Note: the PDK is modified. The flow below ran on ASAP7 with modified .lib files, in which the cells' delays, pin capacitances and power were randomly rescaled. The results are therefore not those of the original ASAP7. The other PDK files (.lef, .gds, wire RC) are unchanged.

## config.mk

```make
export PLATFORM = asap7
export DESIGN_NAME = seq_hit_display
export DESIGN_NICKNAME = d
export VERILOG_FILES = /design/src/rtl/seq_hit_display.sv
export SDC_FILE = /design/constraint.sdc
export NUM_CORES = 1
export LEC_CHECK = 0
export ABC_AREA = 1
export BUFFER_PORTS_ARGS = -buffer_cell BUFx2_ASAP7_75t_R
export CORE_ASPECT_RATIO = 1.5
export CORE_MARGIN = 1
export CORE_UTILIZATION = 30
export CORNER = WC
export DETAILED_ROUTE_END_ITERATION = 7
export PLACE_DENSITY_LB_ADDON = 0.12
export SYNTH_ARGS = -nofsm -noshare
export SYNTH_HDL_FRONTEND = slang
export SYNTH_SLANG_ARGS = --single-unit
export WC_NLDM_LIB_FILES = /design/modified/asap7sc7p5t_AO_RVT_SS_nldm_211120.lib /design/modified/asap7sc7p5t_INVBUF_RVT_SS_nldm_220122.lib /design/modified/asap7sc7p5t_OA_RVT_SS_nldm_211120.lib /design/modified/asap7sc7p5t_SIMPLE_RVT_SS_nldm_211120.lib /design/modified/asap7sc7p5t_SEQ_RVT_SS_nldm_220123.lib
```

## constraint.sdc

```tcl
# times in ps, capacitances in fF
create_clock -name clk_pulse -period 610 [get_ports clk_pulse]
set_clock_uncertainty 10 [all_clocks]
set_input_delay 0 -clock clk_pulse [delete_from_list [all_inputs] [get_ports clk_pulse]]
set_output_delay 0 -clock clk_pulse [all_outputs]
set_load 1 [all_outputs]
```

## src/rtl/seq_hit_display.sv

```systemverilog
// seq_hit_display: counts sequence-detector hits in a 2-digit BCD counter and
// multiplexes ones / tens / detector-state digits onto a common-anode
// 4-digit 7-segment display. Emits a one-cycle hit strobe per counted detection.
// Optional build macro: HIT_COUNT_SAT_EN (saturate at 99, sticky flag, "F" on digit 3).
module seq_hit_display #(
    parameter int REFRESH_BITS = 16
) (
    input  logic       clk_pulse,
    input  logic       clear,
    input  logic       det_out,
    input  logic [2:0] det_state,
    input  logic       hold,
    output logic       hit,
    output logic [7:0] count_bcd,
    output logic [3:0] an,
    output logic [6:0] seg
);

    localparam logic [6:0] SEG_BLANK = 7'b1111111;
    localparam logic [6:0] SEG_F     = 7'b0001110;
    localparam logic [6:0] SEG_ZERO  = 7'b1000000;

    typedef enum logic {S_RUN, S_FROZEN} state_t;

    state_t                  r_state;
    logic                    r_hit;
    logic [7:0]              r_count;
    logic [REFRESH_BITS-1:0] r_refresh;
    logic [3:0]              r_an;
    logic [6:0]              r_seg;

    logic [7:0]              w_next;
    logic                    w_count_en;
    logic [1:0]              w_sel;
    logic [6:0]              w_digit3;

    // Active-low glyphs for 0-9; anything else is blanked.
    function automatic logic [6:0] f_glyph(input logic [3:0] v);
        case (v)
            4'd0:    f_glyph = 7'b1000000;
            4'd1:    f_glyph = 7'b1111001;
            4'd2:    f_glyph = 7'b0100100;
            4'd3:    f_glyph = 7'b0110000;
            4'd4:    f_glyph = 7'b0011001;
            4'd5:    f_glyph = 7'b0010010;
            4'd6:    f_glyph = 7'b0000010;
            4'd7:    f_glyph = 7'b1111000;
            4'd8:    f_glyph = 7'b0000000;
            4'd9:    f_glyph = 7'b0010000;
            default: f_glyph = SEG_BLANK;
        endcase
    endfunction

    // BCD increment: ones roll 9->0 carrying into tens, tens roll 9->0 (99 -> 00).
    always_comb begin
        w_next = r_count;
        if (r_count[3:0] == 4'd9) begin
            w_next[3:0] = 4'd0;
            w_next[7:4] = (r_count[7:4] == 4'd9) ? 4'd0 : r_count[7:4] + 4'd1;
        end else begin
            w_next[3:0] = r_count[3:0] + 4'd1;
        end
    end

`ifdef HIT_COUNT_SAT_EN
    logic r_sat;

    // Once the count sits at 99 it no longer advances and no hit is raised.
    assign w_count_en = det_out && (r_count != 8'h99);
    assign w_digit3   = r_sat ? SEG_F : SEG_BLANK;

    // Sticky saturation flag, set on the edge the count becomes 99.
    always_ff @(posedge clk_pulse or posedge clear) begin
        if (clear)
            r_sat <= 1'b0;
        else if (!hold && w_count_en && (w_next == 8'h99))
            r_sat <= 1'b1;
    end
`else
    assign w_count_en = det_out;
    assign w_digit3   = SEG_BLANK;
`endif

    // Counter FSM: hold freezes counting; leaving FROZEN counts on the same edge.
    always_ff @(posedge clk_pulse or posedge clear) begin
        if (clear) begin
            r_state <= S_RUN;
            r_hit   <= 1'b0;
            r_count <= 8'h00;
        end else begin
            case (r_state)
                S_RUN: begin
                    if (hold) begin
                        r_state <= S_FROZEN;
                        r_hit   <= 1'b0;
                    end else begin
                        r_hit <= w_count_en;
                        if (w_count_en)
                            r_count <= w_next;
                    end
                end
                S_FROZEN: begin
                    if (hold) begin
                        r_hit <= 1'b0;
                    end else begin
                        r_state <= S_RUN;
                        r_hit   <= w_count_en;
                        if (w_count_en)
                            r_count <= w_next;
                    end
                end
                default: begin
                    r_state <= S_RUN;
                    r_hit   <= 1'b0;
                end
            endcase
        end
    end

    assign w_sel = r_refresh[REFRESH_BITS-1 -: 2];

    // Free-running refresh counter and registered digit mux (one cycle behind sel).
    always_ff @(posedge clk_pulse or posedge clear) begin
        if (clear) begin
            r_refresh <= '0;
            r_an      <= 4'b1110;
            r_seg     <= SEG_ZERO;
        end else begin
            r_refresh <= r_refresh + REFRESH_BITS'(1);
            case (w_sel)
                2'd0: begin
                    r_an  <= 4'b1110;
                    r_seg <= f_glyph(r_count[3:0]);
                end
                2'd1: begin
                    r_an  <= 4'b1101;
                    r_seg <= f_glyph(r_count[7:4]);
                end
                2'd2: begin
                    r_an  <= 4'b1011;
                    r_seg <= f_glyph({1'b0, det_state});
                end
                default: begin
                    r_an  <= 4'b0111;
                    r_seg <= w_digit3;
                end
            endcase
        end
    end

    assign hit       = r_hit;
    assign count_bcd = r_count;
    assign an        = r_an;
    assign seg       = r_seg;

endmodule
```

## asap7_excerpts/config.mk

```make
# From asap7/config.mk (excerpt)
# A value set with ?= is a default, which the design's own settings replace.
export DONT_USE_CELLS          = *x1p*_ASAP7* *xp*_ASAP7*
export DONT_USE_CELLS          += SDF* ICG*
export IO_PLACER_H             ?= M4
export IO_PLACER_V             ?= M5
export MIN_ROUTING_LAYER       ?= M2
export MIN_CLK_ROUTING_LAYER   ?= M4
export MAX_ROUTING_LAYER       ?= M7
```

## asap7_excerpts/tech.lef

```lef
# From asap7/lef/asap7_tech_1x_201209.lef (excerpt)
LAYER M2
  TYPE ROUTING ;
  DIRECTION HORIZONTAL ;
  WIDTH 0.018 ;
  PITCH 0.045 0.036 ;
END M2
LAYER M3
  TYPE ROUTING ;
  DIRECTION VERTICAL ;
  PITCH 0.036 ;
  WIDTH 0.018 ;
END M3
LAYER M4
  TYPE ROUTING ;
  DIRECTION HORIZONTAL ;
  PITCH 0.048 ;
  WIDTH 0.024 ;
END M4
LAYER M5
  TYPE ROUTING ;
  DIRECTION VERTICAL ;
  PITCH 0.048 ;
  WIDTH 0.024 ;
END M5
LAYER M6
  TYPE ROUTING ;
  DIRECTION HORIZONTAL ;
  PITCH 0.064 ;
  WIDTH 0.032 ;
END M6
LAYER M7
  TYPE ROUTING ;
  DIRECTION VERTICAL ;
  PITCH 0.064 ;
  WIDTH 0.032 ;
  TYPE ROUTING ;
  DIRECTION VERTICAL ;
END M7
# From asap7/lef/asap7sc7p5t_28_R_1x_220121a.lef (excerpt)
SITE asap7sc7p5t
  CLASS CORE ;
  SIZE 0.054 BY 0.270 ;
END asap7sc7p5t
```

## asap7_excerpts/setRC.tcl

```tcl
# From asap7/setRC.tcl (excerpt)
# kohm/um and fF/um, for estimates until the routed wires are extracted.
set_layer_rc -layer M2 -resistance 4.62311E-02 -capacitance 1.84542E-01
set_layer_rc -layer M3 -resistance 3.63251E-02 -capacitance 1.53955E-01
set_layer_rc -layer M4 -resistance 2.03083E-02 -capacitance 1.89434E-01
set_layer_rc -layer M5 -resistance 1.93005E-02 -capacitance 1.71593E-01
set_layer_rc -layer M6 -resistance 1.18619E-02 -capacitance 1.76146E-01
set_layer_rc -layer M7 -resistance 1.25311E-02 -capacitance 1.47030E-01
set_wire_rc -signal -resistance 3.23151E-02 -capacitance 1.73323E-01
set_wire_rc -clock -resistance 5.13971E-02 -capacitance 1.44549E-01
```

## asap7_excerpts/modified/cells.lib

```liberty
/* Modified .lib (not the original ASAP7 values) */
/* An excerpt, not the whole library; the values are the modified ones that the flow read. It holds,
   for a selection of cell families, the type with the most instances after synthesis (run 1). Some
   cells of the worst setup path after synthesis (run 1) are included. Delay tables are given for
   some arcs of that path, cut to the rows and columns near its slews and loads. Where several
   tables fit an arc's edges, the slowest sets its delay; tables that set no delay on this path are
   left out. The other tables are samples, cut to their first index points. Units and nominal
   conditions, the same in each file, are given once. Other cells, attributes and tables are
   omitted. */
/* /design/modified/asap7sc7p5t_AO_RVT_SS_nldm_211120.lib (modified) */
library (asap7sc7p5t_AO_RVT_SS_nldm_211120) {
  delay_model : table_lookup;
  capacitive_load_unit (1,ff);
  leakage_power_unit : "1pW";
  time_unit : "1ps";
  voltage_unit : "1V";
  nom_voltage : 0.63;
  lu_table_template (delay_template_7x7_x1) {
    variable_1 : input_net_transition;
    variable_2 : total_output_net_capacitance;
  }
  cell (AOI21x1_ASAP7_75t_R) {
    area : 0.11664;
    leakage_power () {
      value : 1682.16;
    }
    pin (Y) {
      direction : output;
      function : "(!A1 * !B) + (!A2 * !B)";
      timing () {
        related_pin : "B";
        timing_sense : negative_unate;
        timing_type : combinational;
        when : "(A1 * !A2)";
        cell_fall (delay_template_7x7_x1) {
          index_1 ("10, 20, 40, 80");
          index_2 ("0.36, 0.72, 1.44");
          values ( \
            "14.0156, 16.1931, 20.2878", \
            "18.5206, 21.3319, 25.9865", \
            "24.7878, 28.7484, 34.9873", \
            "33.5616, 38.8965, 47.9603" \
          );
        }
      }
    }
    pin (A1) {
      direction : input;
      capacitance : 1.27652;
      rise_capacitance : 1.2658;
      fall_capacitance : 1.27652;
    }
    pin (A2) {
      direction : input;
      capacitance : 1.09784;
      rise_capacitance : 1.09784;
      fall_capacitance : 1.09505;
    }
    pin (B) {
      direction : input;
      capacitance : 1.32227;
      rise_capacitance : 1.32227;
      fall_capacitance : 1.31966;
    }
  }
}
/* /design/modified/asap7sc7p5t_INVBUF_RVT_SS_nldm_220122.lib (modified) */
library (asap7sc7p5t_INVBUF_RVT_SS_nldm_211120) {
  lu_table_template (delay_template_7x7_x1) {
    variable_1 : input_net_transition;
    variable_2 : total_output_net_capacitance;
  }
  power_lut_template (power_template_7x7_x1) {
    variable_1 : input_transition_time;
    variable_2 : total_output_net_capacitance;
  }
  cell (BUFx6f_ASAP7_75t_R) {
    area : 0.1458;
    leakage_power () {
      value : 4413.01;
    }
    pin (Y) {
      direction : output;
      function : "A";
      timing () {
        related_pin : "A";
        timing_sense : positive_unate;
        timing_type : combinational;
        cell_rise (delay_template_7x7_x1) {
          index_1 ("5, 10, 20");
          index_2 ("2.88, 5.76, 11.52");
          values ( \
            "28.1309, 33.3202, 42.5273", \
            "30.7365, 36.0141, 45.1444", \
            "35.7437, 40.8897, 50.0188" \
          );
        }
      }
    }
    pin (A) {
      direction : input;
      capacitance : 1.51097;
      rise_capacitance : 1.51097;
      fall_capacitance : 1.50933;
    }
  }
  cell (INVx1_ASAP7_75t_R) {
    area : 0.04374;
    leakage_power () {
      value : 714.23;
    }
    pin (Y) {
      direction : output;
      function : "!A";
      internal_power () {
        related_pin : "A";
        rise_power (power_template_7x7_x1) {
          index_1 ("5, 10, 20");
          index_2 ("0.72, 1.44, 2.88");
          values ( \
            "0.128477, 0.13046, 0.13187", \
            "0.124804, 0.127631, 0.129293", \
            "0.120596, 0.122551, 0.124633" \
          );
        }
      }
    }
    pin (A) {
      direction : input;
      capacitance : 0.61928;
      rise_capacitance : 0.61928;
      fall_capacitance : 0.61858;
    }
  }
  cell (INVx4_ASAP7_75t_R) {
    area : 0.08748;
    pin (Y) {
      direction : output;
      function : "!A";
      timing () {
        related_pin : "A";
        timing_sense : negative_unate;
        timing_type : combinational;
        cell_rise (delay_template_7x7_x1) {
          index_1 ("20, 40, 80");
          index_2 ("2.88, 5.76");
          values ( \
            "19.4481, 26.107", \
            "25.7473, 34.9184", \
            "33.9694, 46.8404" \
          );
        }
        cell_fall (delay_template_7x7_x1) {
          index_1 ("80, 160");
          index_2 ("2.88, 5.76, 11.52, 23.04");
          values ( \
            "31.0465, 41.8774, 58.1788, 81.6888", \
            "41.754, 56.8006, 79.5589, 112.928" \
          );
        }
      }
    }
    pin (A) {
      direction : input;
      capacitance : 2.32291;
      rise_capacitance : 2.32291;
      fall_capacitance : 2.32086;
    }
  }
}
/* /design/modified/asap7sc7p5t_OA_RVT_SS_nldm_211120.lib (modified) */
library (asap7sc7p5t_OA_RVT_SS_nldm_211120) {
  lu_table_template (delay_template_7x7_x1) {
    variable_1 : input_net_transition;
    variable_2 : total_output_net_capacitance;
  }
  cell (OAI21x1_ASAP7_75t_R) {
    area : 0.11664;
    leakage_power () {
      value : 2252.87;
    }
    pin (Y) {
      direction : output;
      function : "(!A1 * !A2) + (!B)";
      timing () {
        related_pin : "A1";
        timing_sense : negative_unate;
        timing_type : combinational;
        cell_rise (delay_template_7x7_x1) {
          index_1 ("5, 10");
          index_2 ("0.72, 1.44, 2.88");
          values ( \
            "25.3883, 33.2443, 48.7151", \
            "27.7585, 35.5772, 51.1592" \
          );
        }
      }
    }
    pin (A1) {
      direction : input;
      capacitance : 1.0488;
      rise_capacitance : 1.0488;
      fall_capacitance : 1.03885;
    }
    pin (A2) {
      direction : input;
      capacitance : 0.891854;
      rise_capacitance : 0.891854;
      fall_capacitance : 0.889949;
    }
    pin (B) {
      direction : input;
      capacitance : 1.19091;
      rise_capacitance : 1.18997;
      fall_capacitance : 1.19091;
    }
  }
}
/* /design/modified/asap7sc7p5t_SIMPLE_RVT_SS_nldm_211120.lib (modified) */
library (asap7sc7p5t_SIMPLE_RVT_SS_nldm_211120) {
  lu_table_template (delay_template_7x7_x1) {
    variable_1 : input_net_transition;
    variable_2 : total_output_net_capacitance;
  }
  power_lut_template (power_template_7x7_x1) {
    variable_1 : input_transition_time;
    variable_2 : total_output_net_capacitance;
  }
  cell (AND3x1_ASAP7_75t_R) {
    area : 0.08748;
    leakage_power () {
      value : 2382.32;
    }
    pin (Y) {
      direction : output;
      function : "(A * B * C)";
      timing () {
        related_pin : "A";
        timing_sense : positive_unate;
        timing_type : combinational;
        cell_rise (delay_template_7x7_x1) {
          index_1 ("5, 10");
          index_2 ("0.72, 1.44");
          values ( \
            "54.6935, 64.643", \
            "56.758, 66.6489" \
          );
        }
      }
    }
    pin (A) {
      direction : input;
      capacitance : 0.554155;
      rise_capacitance : 0.552516;
      fall_capacitance : 0.554155;
    }
    pin (B) {
      direction : input;
      capacitance : 0.516244;
      rise_capacitance : 0.516244;
      fall_capacitance : 0.507004;
    }
    pin (C) {
      direction : input;
      capacitance : 0.515446;
      rise_capacitance : 0.515446;
      fall_capacitance : 0.50442;
    }
  }
  cell (NAND2x1_ASAP7_75t_R) {
    area : 0.08748;
    leakage_power () {
      value : 1346.27;
    }
    pin (Y) {
      direction : output;
      function : "(!A) + (!B)";
    }
    pin (A) {
      direction : input;
      capacitance : 1.16537;
      rise_capacitance : 1.16537;
      fall_capacitance : 1.12445;
    }
    pin (B) {
      direction : input;
      capacitance : 1.1648;
      rise_capacitance : 1.16468;
      fall_capacitance : 1.1648;
    }
  }
  cell (NAND2x2_ASAP7_75t_R) {
    area : 0.1458;
    pin (Y) {
      direction : output;
      function : "(!A) + (!B)";
      timing () {
        related_pin : "B";
        timing_sense : negative_unate;
        timing_type : combinational;
        cell_rise (delay_template_7x7_x1) {
          index_1 ("20, 40, 80, 160");
          index_2 ("2.88, 5.76, 11.52");
          values ( \
            "39.368, 56.1675, 88.8762", \
            "51.7606, 69.0984, 101.622", \
            "69.128, 92.481, 127.881", \
            "93.3644, 125.485, 174.015" \
          );
        }
      }
    }
    pin (A) {
      direction : input;
      capacitance : 2.25694;
      rise_capacitance : 2.25694;
      fall_capacitance : 2.18022;
    }
    pin (B) {
      direction : input;
      capacitance : 2.4078;
      rise_capacitance : 2.4078;
      fall_capacitance : 2.40489;
    }
  }
  cell (NOR2x1_ASAP7_75t_R) {
    area : 0.08748;
    leakage_power () {
      value : 2285.78;
    }
    pin (Y) {
      direction : output;
      function : "(!A * !B)";
      internal_power () {
        related_pin : "B";
        rise_power (power_template_7x7_x1) {
          index_1 ("5, 10");
          index_2 ("0.72, 1.44, 2.88");
          values ( \
            "0.17011, 0.172586, 0.173945", \
            "0.165549, 0.168519, 0.171003" \
          );
        }
      }
    }
    pin (A) {
      direction : input;
      capacitance : 1.00602;
      rise_capacitance : 0.977008;
      fall_capacitance : 1.00602;
    }
    pin (B) {
      direction : input;
      capacitance : 1.02255;
      rise_capacitance : 1.02255;
      fall_capacitance : 1.02071;
    }
  }
  cell (NOR2x2_ASAP7_75t_R) {
    area : 0.1458;
    pin (Y) {
      direction : output;
      function : "(!A * !B)";
      timing () {
        related_pin : "B";
        timing_sense : negative_unate;
        timing_type : combinational;
        cell_rise (delay_template_7x7_x1) {
          index_1 ("20, 40, 80");
          index_2 ("1.44, 2.88");
          values ( \
            "19.6802, 25.3468", \
            "24.4764, 31.9506", \
            "30.2805, 40.3358" \
          );
        }
      }
    }
    pin (A) {
      direction : input;
      capacitance : 1.93684;
      rise_capacitance : 1.88164;
      fall_capacitance : 1.93684;
    }
    pin (B) {
      direction : input;
      capacitance : 2.06213;
      rise_capacitance : 2.06213;
      fall_capacitance : 2.05943;
    }
  }
  cell (OR4x1_ASAP7_75t_R) {
    area : 0.10206;
    leakage_power () {
      value : 1477.12;
    }
    pin (Y) {
      direction : output;
      function : "(A) + (B) + (C) + (D)";
      timing () {
        related_pin : "A";
        timing_sense : positive_unate;
        timing_type : combinational;
        cell_rise (delay_template_7x7_x1) {
          index_1 ("5, 10");
          index_2 ("0.72, 1.44, 2.88");
          values ( \
            "23.7798, 29.7995, 41.3317", \
            "26.0915, 32.1122, 43.7073" \
          );
        }
      }
    }
    pin (A) {
      direction : input;
      capacitance : 0.498589;
      rise_capacitance : 0.498589;
      fall_capacitance : 0.496053;
    }
    pin (B) {
      direction : input;
      capacitance : 0.458892;
      rise_capacitance : 0.453133;
      fall_capacitance : 0.458892;
    }
    pin (C) {
      direction : input;
      capacitance : 0.455268;
      rise_capacitance : 0.448152;
      fall_capacitance : 0.455268;
    }
    pin (D) {
      direction : input;
      capacitance : 0.472451;
      rise_capacitance : 0.463762;
      fall_capacitance : 0.472451;
    }
  }
  cell (TIEHIx1_ASAP7_75t_R) {
    area : 0.04374;
    leakage_power () {
      value : 1.45579;
    }
    pin (H) {
      direction : output;
      function : "1";
    }
  }
  cell (XOR2x2_ASAP7_75t_R) {
    area : 0.16038;
    leakage_power () {
      value : 3094.04;
    }
    pin (Y) {
      direction : output;
      function : "(A * !B) + (!A * B)";
      timing () {
        related_pin : "A";
        timing_sense : positive_unate;
        timing_type : combinational;
        when : "!B";
        cell_rise (delay_template_7x7_x1) {
          index_1 ("5, 10, 20");
          index_2 ("1.44, 2.88");
          values ( \
            "58.6378, 69.4761", \
            "61.2234, 72.0385", \
            "65.6775, 76.4922" \
          );
        }
      }
    }
    pin (A) {
      direction : input;
      capacitance : 0.881145;
      rise_capacitance : 0.814847;
      fall_capacitance : 0.881145;
    }
    pin (B) {
      direction : input;
      capacitance : 0.937202;
      rise_capacitance : 0.937202;
      fall_capacitance : 0.928878;
    }
  }
}
/* /design/modified/asap7sc7p5t_SEQ_RVT_SS_nldm_220123.lib (modified) */
library (asap7sc7p5t_SEQ_RVT_SS_nldm_220123) {
  lu_table_template (delay_template_7x7) {
    variable_1 : input_net_transition;
    variable_2 : total_output_net_capacitance;
  }
  power_lut_template (passive_power_template_7x1) {
    variable_1 : input_transition_time;
  }
  cell (DFFASRHQNx1_ASAP7_75t_R) {
    area : 0.37908;
    leakage_power () {
      value : 3323.64;
    }
    pin (QN) {
      direction : output;
      function : "IQN";
      timing () {
        related_pin : "CLK";
        timing_sense : non_unate;
        timing_type : rising_edge;
        cell_fall (delay_template_7x7) {
          index_1 ("5, 10, 20");
          index_2 ("5.76, 11.52");
          values ( \
            "126.933, 160.252", \
            "128.812, 162.168", \
            "132.578, 165.913" \
          );
        }
      }
    }
    pin (CLK) {
      direction : input;
      capacitance : 0.386244;
      rise_capacitance : 0.386244;
      fall_capacitance : 0.385722;
      internal_power () {
        when : "(!D * !RESETN * !SETN * !QN)";
        rise_power (passive_power_template_7x1) {
          index_1 ("5, 10, 20");
          values ( \
            "0.314157, 0.31183, 0.308145" \
          );
        }
      }
    }
    pin (D) {
      direction : input;
      capacitance : 0.469752;
      rise_capacitance : 0.469752;
      fall_capacitance : 0.464307;
    }
    pin (RESETN) {
      direction : input;
      capacitance : 0.626582;
      rise_capacitance : 0.626582;
      fall_capacitance : 0.623949;
    }
    pin (SETN) {
      direction : input;
      capacitance : 0.913505;
      rise_capacitance : 0.913505;
      fall_capacitance : 0.913051;
    }
    ff (IQN,IQNN) {
      clear : "!SETN";
      clocked_on : "CLK";
      next_state : "!D";
      preset : "!RESETN";
    }
  }
}
```

(results with the modified .lib)
# Use of the excerpt's cells after synthesis (run 1)
[synth_cells_by_type] lib_cell="NOR2x1" n=63 total_area_um2=5.511
[synth_cells_by_type] lib_cell="INVx1" n=49 total_area_um2=2.143
[synth_cells_by_type] lib_cell="DFFASRHQNx1" n=36 total_area_um2=13.647
[synth_cells_by_type] lib_cell="OAI21x1" n=13 total_area_um2=1.516
[synth_cells_by_type] lib_cell="AOI21x1" n=12 total_area_um2=1.400
[synth_cells_by_type] lib_cell="XOR2x2" n=9 total_area_um2=1.443
[synth_cells_by_type] lib_cell="NOR2x2" n=5 total_area_um2=0.729
[synth_cells_by_type] lib_cell="NAND2x1" n=4 total_area_um2=0.350
[synth_cells_by_type] lib_cell="OR4x1" n=3 total_area_um2=0.306
[synth_cells_by_type] lib_cell="AND3x1" n=3 total_area_um2=0.262
[synth_cells_by_type] lib_cell="INVx4" n=3 total_area_um2=0.262
[synth_cells_by_type] lib_cell="BUFx6f" n=2 total_area_um2=0.292
[synth_cells_by_type] lib_cell="NAND2x2" n=2 total_area_um2=0.292
[synth_cells_by_type] lib_cell="TIEHIx1" n=1 total_area_um2=0.044
[synth_cells_by_type] lib_cell="other types (17)" n=48 total_area_um2=5.497
[synth_cells_by_type] lib_cell="total" n=253 total_area_um2=33.694

# Slew, load and delay along the worst setup path after synthesis (run 1)
# No wires, ideal clock.
[synth_path_start] kind="reg-to-reg" launch_clock_arrival_ps=0.0
[synth_arcs] lib_cell="DFFASRHQNx1" arc="CLK -> QN" edges="rise -> fall" input_transition_ps=0.0 fanout=5 load_fF=7.16 cell_delay_ps=133.2
[synth_arcs] lib_cell="INVx6" arc="A -> Y" edges="fall -> rise" input_transition_ps=101.6 fanout=6 load_fF=6.14 cell_delay_ps=43.2
[synth_arcs] lib_cell="NOR2x2" arc="B -> Y" edges="rise -> fall" input_transition_ps=54.0 fanout=5 load_fF=6.60 cell_delay_ps=48.0
[synth_arcs] lib_cell="INVx4" arc="A -> Y" edges="fall -> rise" input_transition_ps=55.3 fanout=2 load_fF=3.08 cell_delay_ps=29.7
[synth_arcs] lib_cell="NOR2x2" arc="B -> Y" edges="rise -> fall" input_transition_ps=35.3 fanout=2 load_fF=3.02 cell_delay_ps=29.3
[synth_arcs] lib_cell="NAND2x2" arc="B -> Y" edges="fall -> rise" input_transition_ps=47.5 fanout=4 load_fF=5.26 cell_delay_ps=70.3
[synth_arcs] lib_cell="INVx4" arc="A -> Y" edges="rise -> fall" input_transition_ps=99.2 fanout=5 load_fF=6.31 cell_delay_ps=47.1
[synth_arcs] lib_cell="NOR2x2" arc="B -> Y" edges="fall -> rise" input_transition_ps=51.2 fanout=1 load_fF=1.32 cell_delay_ps=25.4
[synth_arcs] lib_cell="AOI21x1" arc="B -> Y" edges="rise -> fall" input_transition_ps=32.7 fanout=1 load_fF=1.19 cell_delay_ps=29.7
[synth_arcs] lib_cell="INVx2" arc="A -> Y" edges="fall -> rise" input_transition_ps=43.0 fanout=1 load_fF=0.47 cell_delay_ps=19.8
[synth_path_end] arrival_time_ps=475.6 required_time_ps=562.4 slack_ps=86.9

(results with the modified .lib)
==> flow_metrics.env, run 1 <==
export IMPL_yosysMostFrequentCell="NOR2x1"
export IMPL_finalCritPeriodShare_pct=89.6
export IMPL_finalHoldViolCount=1
export IMPL_yosysSeqAreaShare_pct=40.5
export IMPL_tightest_slew_ps=199
export IMPL_slew_viol_final=0
export IMPL_cts_buffers=5
export IMPL_end_kind="flip-flop"
export IMPL_syn_cell_area_um2=33.7
export IMPL_yosys_top_cells_area="DFFASRHQNx1 41%, NOR2x1 16%, INVx1 6.4%, NOR3x1 5.2%, OAI21x1 4.5%"
export IMPL_min_from="det_state[0]"
export IMPL_core_area_um2=109
export IMPL_r2r_end="count_bcd[5]$_DFFE_PP0P_"
export IMPL_cap_violations=0
export IMPL_first_pass_iters=3
export IMPL_clkLatencyLatePin_ps=119
export IMPL_synthTopCellsByCount="63 x NOR2x1, 49 x INVx1, 36 x DFFASRHQNx1, 13 x OAI21x1, 12 x AOI21x1"
export IMPL_syn_inst=253
export IMPL_finalSetupTns_ps=0
export IMPL_holdPathStages=5
export IMPL_whs_endpoint="seg[5]$_DFF_PP0_"
export IMPL_holdWs_ps=-0.325
export IMPL_critical_path_max_stage_delay_ps=151
export IMPL_required_ps=691
export IMPL_ys_ff_latch=36
export IMPL_start_kind="flip-flop"
export IMPL_gp_congestion=0.530
export IMPL_ant_nets=0
export IMPL_hpwl_um=503
export IMPL_yosysTopAreaCell="DFFASRHQNx1"
export IMPL_grt_ovfl_total=0
export IMPL_die_area_um2=160
export IMPL_ir_drop_mv=1.53
export IMPL_critPathSlowestCell="DFFASRHQNx1"
export IMPL_io_buffers=26
export IMPL_synth_top_area_share_pct=40.5
export IMPL_routedWlPerCell_um=1.47
export IMPL_synth_comb_area_leader="simple AND/OR/NAND/NOR gates"
export IMPL_r2r_start="count_bcd[2]$_DFFE_PP0P_"
export IMPL_relSlewSlack_pct=37.9
export IMPL_clock_path_buffers=2
export IMPL_fin_crit_ps=547
export IMPL_synth_yosys_warnings=1
export IMPL_drt_wl_total_um=627
export IMPL_fin_nets=339
export IMPL_grt_start_max_net_pins=23
export IMPL_cts_htree_levels=2
export IMPL_hold_class="input port to flip-flop"
export IMPL_reg2reg_slack_ps=63
export IMPL_fmax_mhz=1830
export IMPL_hold_buffers=9
export IMPL_critPathBufInv=4
export IMPL_crit_path_max_fanout=6
export IMPL_synth_cell_type_count=31
export IMPL_initial_core_util_pct=30.9
export IMPL_area_growth_pct=22.7
export IMPL_detail_route_iter0_violations=24
export IMPL_cts_resized=0
export IMPL_die_height_um=15.0
export IMPL_violations="negative hold slack"
export IMPL_layout_drive_gt1_share_pct=27.9
export IMPL_vias=2118
export IMPL_async_flop_share_pct=100
export IMPL_synthAdderAreaFrac_pct=0
export IMPL_synth_xor_area_share_pct=5.71
export IMPL_synth_compound_area_share_pct=14.2
export IMPL_r2r_cells=9
export IMPL_synthSimpleGateAreaFrac_pct=28.9
export IMPL_cp_startpoint="count_bcd[2]$_DFFE_PP0P_"
export IMPL_rsz0062_at_grt="no"
export IMPL_die_w_um=10.7
export IMPL_worstPathArrival_ps=628
export IMPL_via_per_inst=4.96
export IMPL_grt_pass1_wl_um=1030
export IMPL_cts_root_buf="BUFx4"
export IMPL_post_route_util_pct=37.9
export IMPL_power_leakage_nw=439
export IMPL_groute_usage_overall_pct=5.21
export IMPL_outcome="finished with violations"
export IMPL_drc_errors=0
export IMPL_io_pins=27
export IMPL_p_per_area_nw_per_um2=6850
export IMPL_path_clk_slew_ps=46
export IMPL_path_class="flip-flop to flip-flop"
export IMPL_grt_pass1_vias=2155
export IMPL_crit_family="simple AND/OR/NAND/NOR gates"
export IMPL_cp_common_cell="NOR2x2"
export IMPL_avgSynthCellArea_um2=0.133
export IMPL_cts_setup_buffers=0
export IMPL_synth_ff_type="DFFASRHQNx1"
export IMPL_rows=47
export IMPL_cp_cell_sequence="INVx6 -> NOR2x2 -> INVx4 -> NOR2x2 -> NAND2x2 -> INVx4 -> NOR2x2 -> AOI21x1 -> INVx2"
export IMPL_setup_viol=0
export IMPL_antenna_cells=0
export IMPL_cts_tree="built"
export IMPL_cts_sinks=36
==> where the power goes <==
group	leakage [nW]	internal [mW]	total, mW	switching [mW]
sequential	69.7	0.0897	0.105	0.0148
combinational	358	0.0607	0.135	0.0738
clock	11.5	0.0245	0.0437	0.0192
total	439	0.175	0.283	0.108
==> sequential cells by signal, summed over array words and instances (netlist names) <==
name / flops
r_refresh: 16
count_bcd: 8
seg: 7
an: 4
hit: 1
==> worst max path at each step <==
stage | slack [ps] | cells after the start | endpoint
after floorplan | 87 | 9 | count_bcd[5]$_DFFE_PP0P_
after global placement | 72 | 9 | count_bcd[5]$_DFFE_PP0P_
after detailed placement | 64 | 9 | count_bcd[5]$_DFFE_PP0P_
after CTS | 60 | 9 | count_bcd[5]$_DFFE_PP0P_
after global routing | 39 | 9 | count_bcd[5]$_DFFE_PP0P_
final | 63 | 9 | count_bcd[5]$_DFFE_PP0P_
==> layout make-up <==
cell class | instances | area [um2]
repair buffers | 41 | 2.99
well taps | 94 | 2.74
multi-input cells | 151 | 16.5
fillers | 591 | 67.6
tie cells | 36 | 1.57
inverters | 61 | 3.06
clock inverters | 2 | 0.131
clock buffers | 6 | 0.714
flip-flops and latches | 36 | 13.6
==> logic make-up after synthesis <==
kind of cell              Yosys count
DFF                                36
xor gates and xnor gates           12
other                               1
and+or+nand+nor                    97
buffers and inverters              65
AOI/OAI and AO/OA                  42
==> cells in the final DEF (no fill, tap or decap), types with 5 or more instances in the layout <==
master	instances
NOR2x2	5
AOI21x1	12
INVx1	48
XOR2x2	9
NOR2x1	63
BUFx2	41
TIEHIx1	36
OAI21x1	13
INVx2	8
OA21x2	7
NOR3x1	11
BUFx4	5
DFFASRHQNx1	36
==> routing by layer <==
metal / GRT usage (%) / routed length (um) / vias up
M6: 0 / 0 / 0
M2: 9.33 / 217 / 1169
M3: 12.3 / 368 / 47
M7: 0 / 0 / -
M5: 1.48 / 15 / 0
M4: 1.78 / 25 / 16
M1: - / - / 886
==> tightest hold or removal path, delay by kind of cell <==
family	cells	cell delay [ps]
buffers and inverters	1	43
AOI/OAI and AO/OA	2	54
and+or+nand+nor	2	57
==> stage by stage <==
| step | hold slack (ps) | cells | total power, mW | area (um2) | worst slack (ps) |
|---|---|---|---|---|---|
| after floorplan | -8.40 | 288 | 0.215 | 35.2 | 86.9 |
| after global placement | 33.7 | 410 | 0.243 | 39.8 | 72.3 |
| after detailed placement | 35.1 | 410 | 0.244 | 39.8 | 64.1 |
| after CTS | 0.600 | 427 | 0.287 | 41.3 | 59.9 |
| after global routing | 3.20 | 427 | 0.296 | 41.3 | 39.4 |
| final | -0.325 | 427 | 0.283 | 41.3 | 63.4 |
(Power assumes the default switching activity.)
==> inputs of run 2 (changes only) <==
- CORE_UTILIZATION: 30 -> 28
(results with the modified .lib)
==> flow_metrics.env, run 2 (same netlist as run 1, synthesis figures left out) <==
export IMPL_p_per_area_nw_per_um2=6700
export IMPL_crit_path_max_fanout=6
export IMPL_mostFrequentLayoutCell="NOR2x1"
export IMPL_cts_root_buf="BUFx4"
export IMPL_cp_common_cell="NOR2x2"
export IMPL_first_pass_iters=2
export IMPL_gp_congestion=0.505
export IMPL_required_ps=689
export IMPL_reg2reg_slack_ps=54
export IMPL_fmax_mhz=1800
export IMPL_initial_core_util_pct=28.6
export IMPL_cts_htree_levels=2
export IMPL_pwr_share_clk_pct=13.7
export IMPL_end_kind="flip-flop"
export IMPL_cap_violations=0
export IMPL_die_area_um2=169
export IMPL_finalHoldViolCount=0
export IMPL_outcome="completed"
export IMPL_cts_buffers=5
export IMPL_multi_input_area_um2=16.5
export IMPL_die_w_um=11.0
export IMPL_r2r_end="count_bcd[5]$_DFFE_PP0P_"
export IMPL_tightest_slew_ps=213
export IMPL_io_buffers=26
export IMPL_cp_startpoint="count_bcd[2]$_DFFE_PP0P_"
export IMPL_start_kind="flip-flop"
export IMPL_grt_pass1_vias=2083
export IMPL_most_common_layout_cells="63 x NOR2x1, 50 x INVx1, 36 x DFFASRHQNx1, 36 x TIEHIx1, 35 x BUFx2"
export IMPL_clock_path_buffers=2
export IMPL_rows=49
export IMPL_cts_sinks=36
export IMPL_critPathSlowestCell="DFFASRHQNx1"
export IMPL_drc_errors=0
export IMPL_drt_wl_total_um=599
export IMPL_cp_cell_sequence="INVx6 -> NOR2x2 -> INVx4 -> NOR2x2 -> NAND2x2 -> INVx4 -> NOR2x2 -> AOI21x1 -> INVx2"
export IMPL_routedWlPerCell_um=1.41
export IMPL_core_area_um2=118
export IMPL_crit_family="simple AND/OR/NAND/NOR gates"
export IMPL_seq_area_um2=13.6
export IMPL_io_pins=27
export IMPL_largest_reg_flops=16
export IMPL_hpwl_um=487
export IMPL_groute_usage_overall_pct=4.56
export IMPL_r2r_cells=9
export IMPL_finalSetupTns_ps=0
export IMPL_antenna_cells=0
export IMPL_comb_power_share_pct=47.9
export IMPL_clkLatencyLatePin_ps=116
export IMPL_area_growth_pct=21.6
export IMPL_vias=2108
export IMPL_critical_path_max_stage_delay_ps=151
export IMPL_setup_viol=0
export IMPL_cts_resized=0
export IMPL_via_per_inst=4.95
export IMPL_path_class="flip-flop to flip-flop"
export IMPL_ant_nets=0
export IMPL_slew_viol_final=0
export IMPL_grt_ovfl_total=0
export IMPL_detail_route_iter0_violations=18
export IMPL_top_register="r_refresh"
export IMPL_fin_crit_ps=556
export IMPL_power_leakage_nw=431
export IMPL_hold_class="input port to async pin"
export IMPL_path_clk_slew_ps=43
export IMPL_grt_pass1_wl_um=974
export IMPL_switching_share_pct=37.9
export IMPL_r2r_start="count_bcd[2]$_DFFE_PP0P_"
export IMPL_layout_drive_gt1_share_pct=26.2
export IMPL_cts_tree="built"
export IMPL_cp_depth=9
export IMPL_cts_setup_buffers=0
export IMPL_critical_path_endpoint="count_bcd[5]$_DFFE_PP0P_"
export IMPL_fin_nets=334
export IMPL_pre_cts_ws_ps=49.4
export IMPL_p_sw_mw=0.104
export IMPL_grt_start_max_net_pins=37
export IMPL_critPathBufInv=4
export IMPL_power_internal_mw=0.170
export IMPL_fin_ws_ps=54.2
export IMPL_worstPathArrival_ps=634
export IMPL_fillerInstances=616
export IMPL_rsz0062_at_grt="no"
export IMPL_finalCritPeriodShare_pct=91.1
export IMPL_relSlewSlack_pct=33.3
export IMPL_die_height_um=15.4
export IMPL_p_seq_share_pct=38.5
export IMPL_ir_drop_mv=1.48
-- run 2: changes by cell type in the layout (fill, tap and decap cells not counted), sizes merged --
cell / previous run / this run
BUF: 47 / 42
-- run 2: through the flow --
stage               instance area [um2]  utilization, %  total power [mW]  instances  hold slack (ps)
CTS                                41.0            34.8             0.279        426             4.55
detailed placement                 39.8            33.8             0.241        412             34.8
finish                             41.0            34.8             0.274        426             5.17
global placement                   39.8            33.8             0.241        412             34.3
global route                       41.0            34.8             0.288        426             7.48
floorplan                          35.2               -             0.215        288            -8.40
-- run 2: cell type report --
cell class,instances,share of cell area (%)
clock buffers,6,1.53
clock inverters,2,0.214
inverters,61,7.47
multi-input cells,151,40.2
flip-flops and latches,36,33.3
well taps,98,6.98
tie cells,36,3.84
repair buffers,36,6.44
-- run 2: worst min-delay path by stage --
stage / startpoint / to / slack [ps] / cells after the start
2_1_floorplan: hold / hit$_DFF_PP0_ / -8 / 1
5_1_grt: det_out / hit$_DFF_PP0_ / 7 / 5
4_1_cts: det_state[0] / seg[5]$_DFF_PP0_ / 5 / 5
6_report: clear / r_refresh[7]$_DFF_PP0_ / 5 / 4
3_3_place_gp: hold / hit$_DFF_PP0_ / 34 / 2
3_5_place_dp: hold / hit$_DFF_PP0_ / 35 / 2
-- run 2: routing by layer --
metal	vias up	GRT usage (%)	wire, um
M7	-	0	0
M6	0	0	0
M5	0	1.51	17
M4	18	1.67	29
M3	56	10.7	340
M2	1158	7.97	211
M1	876	-	-
-- run 2: power groups by stage --
| stage | Combinational [mW] | Sequential, mW | Clock (mW) |
|---|---|---|---|
| after floorplan | 0.112 | 0.103 | 0 |
| after global placement | 0.133 | 0.108 | 0 |
| after detailed placement | 0.133 | 0.108 | 0 |
| after CTS | 0.134 | 0.106 | 0.0388 |
| after global routing | 0.141 | 0.107 | 0.0407 |
| final | 0.131 | 0.106 | 0.0376 |
-- run 2: worst register-to-register path, delay by kind of cell (launching register included) --
family	cells	stage delay [ps]
buffers and inverters	4	149
DFF	1	151
AOI/OAI and AO/OA	1	33
and+or+nand+nor	4	186
-- run 2: timing repair --
| action | in CTS | in global routing |
|---|---|---|
| hold buffers | 6 | 0 |
| setup endpoints to repair | 0 | 0 |
| endpoints found under the hold margin | 37 | 0 |
==> inputs of run 3 (changes only) <==
- CORE_UTILIZATION: 28 -> 59
(results with the modified .lib)
==> flow_metrics.env, run 3 (same netlist as run 1, synthesis figures left out) <==
export IMPL_core_area_um2=54.4
export IMPL_comb_power_share_pct=48.1
export IMPL_ir_drop_mv=1.71
export IMPL_cts_tree="built"
export IMPL_wl_m4_um=26
export IMPL_switching_share_pct=37.6
export IMPL_path_class="flip-flop to flip-flop"
export IMPL_start_kind="flip-flop"
export IMPL_fmax_mhz=1800
export IMPL_cts_sinks=36
export IMPL_end_kind="flip-flop"
export IMPL_p_seq_share_pct=37.1
export IMPL_first_pass_iters=2
export IMPL_pre_cts_ws_ps=67.1
export IMPL_tightest_slew_ps=220
export IMPL_gp_congestion=0.524
export IMPL_io_buffers=26
export IMPL_ant_nets=0
export IMPL_p_per_area_nw_per_um2=6930
export IMPL_crit_path_max_fanout=6
export IMPL_fin_nets=340
export IMPL_m3_length_um=318
export IMPL_power_leakage_nw=439
export IMPL_mostFrequentLayoutCell="NOR2x1"
export IMPL_cts_setup_buffers=0
export IMPL_groute_usage_overall_pct=7.97
export IMPL_grt_start_max_net_pins=27
export IMPL_outcome="completed"
export IMPL_cts_htree_levels=2
export IMPL_top_register="r_refresh"
export IMPL_grt_ovfl_total=0
export IMPL_drc_errors=0
export IMPL_relSlewSlack_pct=31.3
export IMPL_finalInstanceArea_um2=40.5
export IMPL_post_route_util_pct=74.6
export IMPL_die_area_um2=92.0
export IMPL_wl_m2_um=170
export IMPL_path_clk_slew_ps=66
export IMPL_setup_viol=0
export IMPL_most_common_layout_cells="63 x NOR2x1, 48 x INVx1, 47 x BUFx2"
export IMPL_whs_endpoint="seg[2]$_DFF_PP0_"
export IMPL_pwr_share_clk_pct=14.8
export IMPL_largest_reg_flops=16
export IMPL_rows=33
export IMPL_drt_wl_total_um=535
export IMPL_cts_root_buf="BUFx2"
export IMPL_slew_viol_final=0
export IMPL_grt_pass1_wl_um=927
export IMPL_min_from="det_state[0]"
export IMPL_finalHoldViolCount=0
export IMPL_cap_violations=0
export IMPL_area_growth_pct=20.3
export IMPL_cts_buffers=5
export IMPL_grt_pass1_vias=2126
export IMPL_power_internal_mw=0.175
export IMPL_layout_drive_gt1_share_pct=28.1
export IMPL_hpwl_um=430
export IMPL_routedWlPerCell_um=1.34
export IMPL_clock_path_buffers=2
export IMPL_detail_route_iter0_violations=15
export IMPL_total_power_mw=0.281
export IMPL_fin_ws_ps=55.5
export IMPL_initial_core_util_pct=62.0
export IMPL_via_per_inst=5.38
export IMPL_die_height_um=11.3
export IMPL_rsz0062_at_grt="no"
export IMPL_hold_class="input port to flip-flop"
export IMPL_finalSetupTns_ps=0
export IMPL_r2r_end="count_bcd[5]$_DFFE_PP0P_"
export IMPL_holdPathStages=6
export IMPL_vias=2153
export IMPL_fin_crit_ps=554
export IMPL_required_ps=687
export IMPL_p_sw_mw=0.106
export IMPL_io_pins=27
export IMPL_r2r_cells=9
export IMPL_r2r_start="count_bcd[2]$_DFFE_PP0P_"
export IMPL_worstPathArrival_ps=631
export IMPL_antenna_cells=0
export IMPL_die_w_um=8.17
export IMPL_clkLatencyLatePin_ps=115
export IMPL_finalCritPeriodShare_pct=90.9
export IMPL_reg2reg_slack_ps=56
export IMPL_placed_cell_area_um2=38.9
## run 3: cell types whose count changed in the layout (fill, tap and decap cells not counted)
cell	previous run	this run
INVx1	50	48
BUFx2	35	47
BUFx3	1	0
BUFx10	0	1
BUFx4	5	0
BUFx5	1	2
## run 3: layout make-up
cell class                 instances  area (um2)
sequential                        36        13.6
timing repair buffer              42        3.06
multi-input combinational        151        16.5
fill                             306        13.8
tie                               36        1.57
inverter                          61        3.06
clock buffer                       8       0.802
tap                               66        1.92
## run 3: worst max path at each step
stage	from	to	slack [ps]	cells past startpoint
6_report	count_bcd[2]$_DFFE_PP0P_	count_bcd[5]$_DFFE_PP0P_	56	9
5_1_grt	r_refresh[0]$_DFF_PP0_	r_refresh[15]$_DFF_PP0_	28	9
4_1_cts	count_bcd[2]$_DFFE_PP0P_	count_bcd[5]$_DFFE_PP0P_	53	9
3_5_place_dp	count_bcd[2]$_DFFE_PP0P_	count_bcd[5]$_DFFE_PP0P_	67	9
3_3_place_gp	count_bcd[2]$_DFFE_PP0P_	count_bcd[5]$_DFFE_PP0P_	77	9
2_1_floorplan	count_bcd[2]$_DFFE_PP0P_	count_bcd[5]$_DFFE_PP0P_	87	9
## run 3: critical path: stages (launching register included)
cell and delay (ps):
DFFASRHQNx1 157, INVx6 45, NOR2x2 50, INVx4 31, NOR2x2 30, NAND2x2 73
INVx4 49, NOR2x2 26, AOI21x1 30, INVx2 21
## run 3: power by group through the flow
stage	clock [mW]	sequential [mW]	combinational (mW)
after floorplan	0	0.103	0.112
after global placement	0	0.106	0.134
after detailed placement	0	0.107	0.135
after CTS	0.0420	0.104	0.136
after global routing	0.0436	0.105	0.143
final	0.0414	0.104	0.135
## run 3: metrics by stage
step,instances,hold WS (ps)
floorplan,288,-8.40
global placement,381,33.1
detailed placement,381,34.2
CTS,400,2.12
global route,400,7.86
finish,400,3.93
## run 3: repair_timing
item / in CTS / in global routing
resized for setup: 0 / 0
hold endpoints to repair: 30 / 0
hold buffers: 11 / 0
endpoints found under the setup margin: 0 / 0
## run 3: routing by layer
metal	GRT usage, %	part of all wire [%]	up-vias
M1	-	-	888
M2	14.0	32	1163
M3	19.6	59	80
M4	1.93	4.9	22
M5	2.78	3.9	0
M6	0	0	0
M7	0	0	-
